$ cat config.mk
export PLATFORM = ihp-sg13g2
export DESIGN_NAME = sine_wave_reader
export DESIGN_NICKNAME = d
export VERILOG_FILES = /design/src/rtl/sine_wave_reader.sv
export SDC_FILE = /design/constraint.sdc
export NUM_CORES = 1
export LEC_CHECK = 0
export BUFFER_PORTS_ARGS = -buffer_cell sg13g2_buf_2
export CORE_UTILIZATION = 60
export DETAILED_ROUTE_END_ITERATION = 10
export GPL_TIMING_DRIVEN = 0
export PLACE_DENSITY = 0.85
export SLEW_MARGIN = 20
export SYNTH_ARGS = -nofsm -noshare
export SYNTH_HDL_FRONTEND = slang
export SYNTH_SLANG_ARGS = --single-unit
export TNS_END_PERCENT = 5
$ cat constraint.sdc
create_clock -name clk -period 2.9 [get_ports clk]
set_clock_uncertainty 0.2 [all_clocks]
set_input_delay 0.29 -clock clk [delete_from_list [all_inputs] [get_ports clk]]
set_output_delay 0.29 -clock clk [all_outputs]
set_load 0.1 [all_outputs]
$ cat src/rtl/sine_wave_reader.sv
// ---------------------------------------------------------------------------
// sine_wave_reader
//
// Walks a rising half-sine table up to its peak and back down to produce a
// continuous full-period sample stream. Each sample is offered on a
// valid/ready interface. A programmable divider sets the spacing between
// sample issues.
//
// Ports
//   clk           rising-edge clock
//   rst_n         asynchronous active-low reset
//   enable        run request (level)
//   divider       cycles between issues minus 1, sampled at each issue
//   table_size    last valid table index, latched when leaving IDLE
//   table_addr    index presented to the external combinational table
//   table_data    table entry at table_addr
//   sample        registered output sample
//   out_valid     sample holds valid data
//   out_ready     consumer accepts on out_valid && out_ready
//   period_start  sample is index 0 of a rising sweep (valid with out_valid)
//
// state | meaning
// ------+----------------------------------------------------------------
// IDLE  | stopped; waits for enable, latches table_size
// RISE  | index walks 0 .. last
// FALL  | index walks last-1 .. 1
// ---------------------------------------------------------------------------
module sine_wave_reader #(
    parameter int SINE_SIZE      = 8,
    parameter int TABLE_SIZE     = 32,
    parameter int TABLE_REG_SIZE = 6,
    parameter int DIV_WIDTH      = 16
) (
    input  logic                      clk,
    input  logic                      rst_n,
    input  logic                      enable,
    input  logic [DIV_WIDTH-1:0]      divider,
    input  logic [TABLE_REG_SIZE-1:0] table_size,
    output logic [TABLE_REG_SIZE-2:0] table_addr,
    input  logic [SINE_SIZE-1:0]      table_data,
    output logic [SINE_SIZE-1:0]      sample,
    output logic                      out_valid,
    input  logic                      out_ready,
    output logic                      period_start
);

    typedef enum logic [1:0] {
        IDLE = 2'd0,
        RISE = 2'd1,
        FALL = 2'd2
    } state_t;

    localparam logic [TABLE_REG_SIZE-1:0] MAX_IDX = TABLE_REG_SIZE'(TABLE_SIZE - 1);
    localparam logic [TABLE_REG_SIZE-1:0] ONE_IDX = TABLE_REG_SIZE'(1);
    localparam logic [TABLE_REG_SIZE-1:0] TWO_IDX = TABLE_REG_SIZE'(2);

    state_t                    state;
    logic [TABLE_REG_SIZE-1:0] idx;
    logic [TABLE_REG_SIZE-1:0] last;
    logic [DIV_WIDTH-1:0]      cnt;

    logic                      accept;
    logic                      slot_free;
    logic [TABLE_REG_SIZE-1:0] last_clamped;
    logic [TABLE_REG_SIZE-1:0] adv_idx;
    state_t                    adv_state;

    assign table_addr = idx[TABLE_REG_SIZE-2:0];

    assign accept    = out_valid && out_ready;
    // The output register can take a new sample when it is empty or when
    // the current one is being consumed on this same edge.
    assign slot_free = !out_valid || out_ready;

    // A table_size past the end of the table would alias onto low entries
    // through the narrower table address, so it is clipped to the last entry.
    assign last_clamped = (table_size > MAX_IDX) ? MAX_IDX : table_size;

    // Index walk after an issue. The peak and the zero are each visited once
    // per period: the falling leg stops at 1 and the rising leg restarts at 0.
    // With last <= 1 there is no falling leg at all, so the peak wraps
    // straight back to 0 (last=1 gives 0,1,0,1..., last=0 stays at 0).
    always_comb begin
        adv_idx   = idx;
        adv_state = state;
        case (state)
            RISE: begin
                if (idx < last) begin
                    adv_idx = idx + ONE_IDX;
                end else if (last >= TWO_IDX) begin
                    adv_idx   = last - ONE_IDX;
                    adv_state = FALL;
                end else begin
                    adv_idx   = '0;
                    adv_state = RISE;
                end
            end
            FALL: begin
                if (idx > ONE_IDX) begin
                    adv_idx = idx - ONE_IDX;
                end else begin
                    adv_idx   = '0;
                    adv_state = RISE;
                end
            end
            default: begin
                adv_idx   = idx;
                adv_state = state;
            end
        endcase
    end

    always_ff @(posedge clk or negedge rst_n) begin
        if (!rst_n) begin
            state        <= IDLE;
            idx          <= '0;
            last         <= '0;
            cnt          <= '0;
            sample       <= '0;
            out_valid    <= 1'b0;
            period_start <= 1'b0;
        end else begin
            case (state)
                IDLE: begin
                    if (enable) begin
                        state <= RISE;
                        idx   <= '0;
                        cnt   <= divider;
                        last  <= last_clamped;
                    end
                end

                RISE, FALL: begin
                    if (!enable) begin
                        // Stop issuing; leave only once any pending sample
                        // has been taken so it is never lost.
                        if (slot_free) begin
                            state        <= IDLE;
                            idx          <= '0;
                            out_valid    <= 1'b0;
                            period_start <= 1'b0;
                        end
                    end else if (cnt != '0) begin
                        cnt <= cnt - DIV_WIDTH'(1);
                        if (accept) begin
                            out_valid    <= 1'b0;
                            period_start <= 1'b0;
                        end
                    end else if (slot_free) begin
                        sample       <= table_data;
                        out_valid    <= 1'b1;
                        period_start <= (state == RISE) && (idx == '0);
                        cnt          <= divider;
                        idx          <= adv_idx;
                        state        <= adv_state;
                    end
                    // Otherwise stalled: cnt holds at 0 and the sample waits.
                end

                default: begin
                    state <= IDLE;
                    idx   <= '0;
                end
            endcase
        end
    end

endmodule

; ---- After elaboration in Yosys (flattened, before gate mapping)
; Cells that the tools add are included.
; W data, S select, Z words.
[word_totals]
register_bits = 40
latchBits = 0
ram_bits = 0
mem_bits_ro = 0
inputBits = 34
out_inout_bits = 15
wordCells = 78
memories = 0
[op_classes]
addsub = 4
mul = 0
n_div = 0
magnitude_cmp = 4
eq_ne = 11
shift = 0
muxes = 34
bitwise_logic = 1
reduce_logical = 17
[op_table]
columns = op, count
row1 = $mux W16, 4
row2 = $mux W6, 9
row3 = $pmux W16 S2, 1
row4 = $pmux W6 S2, 2
row5 = $mux W2, 8
row6 = $reduce_bool A16 Y1, 1
row7 = $sub A16 B1 Y16 const B, 1
row8 = $ne A3 B3 Y1 const B, 4
row9 = $ne A4 B4 Y1 const B, 3
row10 = $reduce_and A4 Y1, 3
row11 = $sub A6 B1 Y6 const B, 2
row12 = $mux W1, 8
row13 = $pmux W2 S2, 2
row14 = $reduce_and A7 Y1, 1
row15 = $add A6 B1 Y6 const B, 1
row16 = $ge A6 B2 Y1 const B, 1
row17 = $gt A6 B1 Y1 const B, 1
row18 = $gt A6 B5 Y1 const B, 1
row19 = $logic_not A6 Y1, 1
row20 = $lt A6 B6 Y1, 1
row21 = $reduce_bool A2 Y1, 3
row22 = $reduce_and A5 Y1, 1
row23 = $ne A2 B2 Y1 const B, 2
row24 = $eq A2 B1 Y1 const B, 1
row25 = other kinds (8), 9

; ---- Depth between registers and ports, before layout
; Gate-level depths: netlist of the first run.
[logic_depth]
ltp_word = 8
mapped_depth = 9
mapped_depth_nobuf = 6

; ---- Worst setup path before layout of the first run
; Ideal clock, no wire load.
[synth_timing]
path_type = flip-flop to flip-flop
start = register out_valid
end = register cnt[4]
setup_time_ns = 0.124
arrival_ns = 1.209
required_ns = 2.576
setup_slack_ns = 1.366
path_stages_with_launch = 8
cell_sequence = dfrbpq_1 nor2b_1 nand4_1 and4_1 buf_4 buf_16 o21ai_1 a21oi_1
[synth_between]
elab_chain_cells = 4
[synth_rtl]
columns = element, line_no
row1 = "start, declared", 42  ; output logic out_valid,
row2 = "start signal, assigned", 120  ; out_valid <= 1'b0;
row3 = "start signal, assigned", 140  ; out_valid <= 1'b0;
row4 = "start signal, assigned", 146  ; out_valid <= 1'b0;
row5 = $logic_not A1 Y1, 73  ; assign slot_free = !out_valid || out_ready;
row6 = $logic_or A1 B1 Y1, 73
row7 = $ne A3 B3 Y1 (no source line), n/a
row8 = $reduce_and A4 Y1 (no source line), n/a
row9 = "end signal, assigned", 128  ; cnt <= divider;
row10 = "end signal, assigned", 144  ; cnt <= cnt - DIV_WIDTH'(1);
row11 = "end signal, assigned", 153  ; cnt <= divider;
row12 = "end, declared", 60  ; logic [DIV_WIDTH-1:0] cnt;
; No other way between the ends.
; A chain may end at the register's enable or synchronous reset.

; ---- Worst setup path in the final report of the first run
[layout_timing]
start = register cnt[0]
end = register cnt[13]
[layout_between]
elab_chain_cells = 4
word_cells_on_any_way = 7
cone_classes = 1 x add/sub / 1 x eq/ne / 3 x mux / 2 x reduce/logical
[layout_rtl]
columns = element, line_no
row1 = $sub A16 B1 Y16 or $reduce_bool A16 Y1 (tied branches), "144, 143"
row2 = $mux W16, 143  ; end else if (cnt != '0) begin
row3 = $mux W16, 134  ; if (!enable) begin
row4 = $pmux W16 S2, 123  ; case (state)
; Parallel ways exist; a longest one is shown, timed or not. The select of a mux whose other input is x is not followed.

==> impl_metrics.json, run 1 <==
{
  "rr_worst_depth": 11,
  "firstDrtPassIters": 4,
  "ys_ff_latch": 39,
  "metal4_wirelength_um": 460,
  "ys.flop_type": "dfrbpq_1",
  "vdd_ir_drop_max_v": 0.00352,
  "fin_crit_ns": 2.20,
  "dieArea_sq_um": 15300,
  "cts_tree": "built",
  "cts_resized": 0,
  "area_growth_pct": 15.7,
  "grt-ovfl-total": 0,
  "p_per_area_nw_per_um2": 391,
  "netlist.top_cell.by_area": "dfrbpq_1",
  "routed_wl_mm": 9.60,
  "timing.fmax_ghz": 0.454,
  "die_x_um": 124,
  "ys_types": 34,
  "swShare_pct": 34.1,
  "intPower_mw": 1.40,
  "drc": 0,
  "grt_pass1_vias": 2527,
  "core_area_sq_um": 7680,
  "wl_metal2_mm": 5.09,
  "worstHoldPathType": "in2reg",
  "leakage_nw": 171,
  "setup_viol": 0,
  "crit_type": "reg2reg",
  "via_per_inst": 6.37,
  "clockPowerShare_pct": 11.1,
  "final_hold_viol_count": 0,
  "routedWlPerCell_um": 24.0,
  "drive_gt1_share_pct": 18.3,
  "htree_levels": 3,
  "combPwrFrac_pct": 39.0,
  "path_max_fanout": 8,
  "syn_inst": 319,
  "ys_seq_area_share_pct": 40.6,
  "grt_pass1_wl_mm": 15.5,
  "yosys_warnings": 1,
  "vias": 2546,
  "synth.most_common_cell": "o21ai_1",
  "crit_start": "cnt[0]",
  "setup_tns_ns": 0,
  "p_seq_share_pct": 49.9,
  "maxSlewHeadroom_pct": 85.7,
  "cts_buffers": 9,
  "drtIter0Drc": 159,
  "netlist_top_cells_count": "o21ai_1, dfrbpq_1, nor2_1",
  "cts.clk_slew.worst_paths_ns": 0.04,
  "grt_max_degree": 9,
  "final_net_count": 435,
  "synth_nets": 353,
  "num_tap_cells": 0,
  "ctsHoldBuffers": 0,
  "cp.arrival_ns": 2.10,
  "ys_top_cells_by_area": "dfrbpq_1, o21ai_1, a21oi_1, mux2_1, nor2_1",
  "rows": 23,
  "cp.required_ns": 2.80,
  "grt.total_usage_pct": 8.85,
  "gp_congestion": 0.482,
  "cp-endpoint": "cnt[13]",
  "drv_fanout": 0,
  "n_antenna_cell": 0,
  "initial_core_util_pct": 61.3,
  "ios": 49,
  "dp_hpwl_mm": 7.45,
  "cts_setup_buffers": 0,
  "slew_viol_final": 0,
  "cts-root-buf": "buf_4",
  "r2r_slack_ns": 0.70,
  "synth_area_sq_um": 4710,
  "critPathLaunchType": "flop",
  "die_y_um": 124,
  "dpl_cell_area_sq_um": 5310,
  "dr_wl_metal3_mm": 4.04,
  "r2r_end": "cnt[13]",
  "p_sw_mw": 0.726,
  "cts_buffer_depth": 2,
  "reg2reg_from": "cnt[0]",
  "grt_setup_unrepaired": "no",
  "top_layer": "Metal5",
  "endpoint_kind": "flop",
  "drv_cap": 0,
  "ant_nets": 0,
  "fin_area_sq_um": 5450,
  "clock-sinks": 39,
  "syn_avg_cell_area_sq_um": 14.8,
  "synth_top_area_share_pct": 40.6,
  "worst_slew_pin_slew_ns": 0.359,
  "antenna_found_initial": 0,
  "final.period_utilization_pct": 75.9,
  "status": "completed",
  "portBuffers": 48,
  "clk-insertion-delay-late_ns": 0.23
}
## how the worst min path moves through the flow
stage / from / end / slack [ns] / cells past startpoint
final: divider[15] / cnt[15] / 0.04 / 3
after global placement: period_start / period_start / 0.09 / 2
after detailed placement: cnt[7] / cnt[7] / 0.10 / 2
after global routing: divider[15] / cnt[15] / 0.01 / 3
after CTS: divider[15] / cnt[15] / 0.03 / 3
after floorplan: cnt[11] / cnt[11] / 0.08 / 2
## cells by family after synthesis
kind of cell	after synthesis	synth area share [%]
buf+inv	40	8.40
simple gates	129	25.4
compound gates	97	20.5
xor+xnor	3	0.925
mux	11	4.24
flops	39	40.6
## flip-flops by register name (all words and copies together), names as in the netlist
name,flops
cnt,16
idx,6
last,5
out_valid,1
period_start,1
sample,8
state,2
## worst max-delay path, stage by stage (launching register included)
cell and delay, ns:
dfrbpq_1 0.25, nor4_2 0.31, and3_1 0.21, buf_8 0.09
nand4_1 0.14, nand4_1 0.11, buf_8 0.09, buf_1 0.20
buf_8 0.14, buf_1 0.17, o21ai_1 0.11, o21ai_1 0.05
## routing by layer
metal | up-vias | track usage (%)
Metal2 | 1136 | 23.3
Metal4 | 2 | 0.154
Metal5 | - | 0
Metal1 | 1322 | -
Metal3 | 86 | 13.3
## cells in the final DEF, fill, tap and decap left out, types with 8 or more instances in the layout
master,count
nand4_1,8
buf_4,11
inv_1,19
nand2b_1,10
buf_2,50
a21o_1,11
buf_1,35
and2_1,10
nor2_1,26
mux2_1,11
nand2_1,13
a21oi_1,23
o21ai_1,52
dfrbpq_1,39
nor2b_1,9
nand3_1,14
nor3_1,18
## per-stage QoR
stage	utilization [%]	instances	hold WS [ns]	worst slack (ns)	total power, mW
after detailed placement	69.2	390	0.102	0.778	1.89
after floorplan	-	319	0.0777	1.37	1.66
final	71.0	400	0.0415	0.698	2.13
after global routing	71.0	400	0.0145	0.533	2.26
after global placement	67.0	367	0.0880	1.23	1.83
after CTS	71.0	400	0.0294	0.731	2.13
## power groups by stage
| stage | clock network [mW] | logic (mW) | registers, mW |
|---|---|---|---|
| floorplan | 0 | 0.620 | 1.04 |
| global placement | 0 | 0.763 | 1.07 |
| detailed placement | 0 | 0.818 | 1.07 |
| CTS | 0.243 | 0.822 | 1.06 |
| global route | 0.262 | 0.919 | 1.08 |
| finish | 0.237 | 0.830 | 1.06 |
## layout make-up
cell class / count / area, sq um
repair buffers: 71 / 602
fillers: 377 / 2230
inverters: 18 / 98.0
flip-flops and latches: 39 / 1910
clock inverters: 1 / 5.44
plain buffers: 22 / 298
clock buffers: 9 / 131
multi-input cells: 240 / 2400
No activity file was read; power rests on OpenSTA's default activity.
==> run 2: changes to the inputs <==
--- a/config.mk
+++ b/config.mk
@@ -6,10 +6,10 @@
 export NUM_CORES = 1
 export LEC_CHECK = 0
 export BUFFER_PORTS_ARGS = -buffer_cell sg13g2_buf_2
-export CORE_UTILIZATION = 60
+export CORE_UTILIZATION = 57
 export DETAILED_ROUTE_END_ITERATION = 10
 export GPL_TIMING_DRIVEN = 0
-export PLACE_DENSITY = 0.85
+export PLACE_DENSITY = 0.81
 export SLEW_MARGIN = 20
 export SYNTH_ARGS = -nofsm -noshare
 export SYNTH_HDL_FRONTEND = slang
==> constraint.sdc (replaced) <==
create_clock -name clk -period 2.1 [get_ports clk]
set_clock_uncertainty 0.2 [all_clocks]
set_input_delay 0.21 -clock clk [delete_from_list [all_inputs] [get_ports clk]]
set_output_delay 0.21 -clock clk [all_outputs]
set_load 0.1 [all_outputs]
==> impl_metrics.json, run 2 (same netlist as run 1, synthesis figures left out) <==
{
  "timing.fmax_ghz": 0.512,
  "final_common_cell": "o21ai_1",
  "final_net_count": 459,
  "largest_reg_flops": 16,
  "drv_fanout": 0,
  "largest_register": "cnt",
  "initial_core_util_pct": 60.0,
  "worst_slew_pin_slew_ns": 0.373,
  "firstDrtPassIters": 4,
  "cp.required_ns": 1.99,
  "clock-sinks": 39,
  "dieArea_sq_um": 15900,
  "final.period_utilization_pct": 92.9,
  "drc": 0,
  "clk-insertion-delay-late_ns": 0.23,
  "antenna_found_initial": 0,
  "endpoint_kind": "flop",
  "cts-root-buf": "buf_4",
  "grt_pass1_wl_mm": 16.2,
  "final_hold_viol_count": 0,
  "gp_congestion": 0.477,
  "routed_wl_mm": 10.2,
  "cts_buffers": 9,
  "rr_worst_depth": 11,
  "drtIter0Drc": 175,
  "via_per_inst": 6.22,
  "path_max_fanout": 8,
  "grt_setup_unrepaired": "no",
  "die_y_um": 126,
  "core_area_sq_um": 7850,
  "cts.clk_slew.worst_paths_ns": 0.04,
  "p_per_area_nw_per_um2": 511,
  "htree_levels": 3,
  "portBuffers": 48,
  "ant_nets": 0,
  "grt_pass1_vias": 2612,
  "dp_hpwl_mm": 7.65,
  "drv_cap": 0,
  "status": "completed",
  "grt.total_usage_pct": 9.09,
  "crit_type": "reg2reg",
  "grt-ovfl-total": 0,
  "slew_viol_final": 0,
  "cts_buffer_depth": 2,
  "num_tap_cells": 0,
  "rows": 23,
  "setup_viol": 0,
  "grt_max_degree": 9,
  "leakage_nw": 164,
  "hold_depth": 3,
  "die_x_um": 126,
  "fin_crit_ns": 1.95,
  "vias": 2639,
  "setup_tns_ns": 0,
  "drive_gt1_share_pct": 17.5,
  "worstHoldPathType": "in2reg",
  "maxSlewHeadroom_pct": 85.1,
  "reg.largest.list": "cnt (16), sample (8), idx (6)",
  "ios": 49,
  "area_growth_pct": 23.8,
  "final_core_util_pct": 74.4,
  "routedWlPerCell_um": 24.0,
  "vdd_ir_drop_max_v": 0.00498,
  "final_cell_mix": "o21ai_1, buf_2, dfrbpq_1",
  "n_antenna_cell": 0,
  "critPathLaunchType": "flop",
  "cts_tree": "built",
  "cp.arrival_ns": 1.85
}
## run 2: changes by cell type in the layout (fill, tap and decap cells not counted), sizes merged
cell and delta:
dlygate4sd3 +23, buf +1
## run 2: through the flow
step,hold WS [ns],instance area (sq um),setup slack (ns),power [mW],cells
floorplan,0.0777,4710,0.566,2.30,319
global placement,0.0903,5150,0.413,2.53,367
detailed placement,0.0967,5310,-0.0573,2.62,390
CTS,0.00366,5800,0.0786,2.98,422
global route,-0.0000916,5830,0.0281,3.17,424
finish,0.0230,5830,0.148,2.98,424
## run 2: worst max-delay path, stage by stage, from the launching register on
cell and delay, ns:
dfrbpq_1 0.22, nor4_2 0.19, and3_1 0.19, buf_8 0.10, nand4_1 0.13, nand4_1 0.11, buf_8 0.09, buf_2 0.13
buf_8 0.10, buf_1 0.18, o21ai_1 0.12, o21ai_1 0.05
## run 2: timing repair
action / 4_1_cts / 5_1_grt
setup buffers: 1 / 0
hold buffers: 21 / 2
gates resized for setup: 0 / 1
hold endpoints to repair: 21 / 2
setup endpoints to repair: 5 / 3
pin swaps: 1 / 0
## run 2: worst paths after layout
check / from / end / slack, ns
worst max-delay path: cnt[1] / cnt[12] / 0.15
worst min-delay path: divider[0] / cnt[0] / 0.02
worst max register to register: cnt[1] / cnt[12] / 0.15
worst min register to register: period_start / period_start / 0.11
max in group asynchronous: rst_n / cnt[13] / 1.19
min in group asynchronous: rst_n / cnt[7] / 0.12
## run 2: layer usage
metal   share of wire, %  GRT usage (%)  wire length (um)
Metal3                43           13.2              4330
Metal4               4.0          0.180               406
Metal5              0.25              0                25
Metal2                53           24.4              5400
## run 2: where the power goes
group / internal (mW) / switching (mW) / total, mW
logic: 0.483 / 0.699 / 1.18
clock network: 0.159 / 0.170 / 0.329
registers: 1.32 / 0.146 / 1.47
total: 1.96 / 1.01 / 2.98
## run 2: area by class of cell
cell class	count	area [sq um]
Multi-Input combinational cell	240	2400
Fill cell	373	2010
Sequential cell	39	1910
Timing Repair Buffer	95	987
Buffer	22	298
Clock buffer	9	131
Inverter	18	98.0
Clock inverter	1	5.44
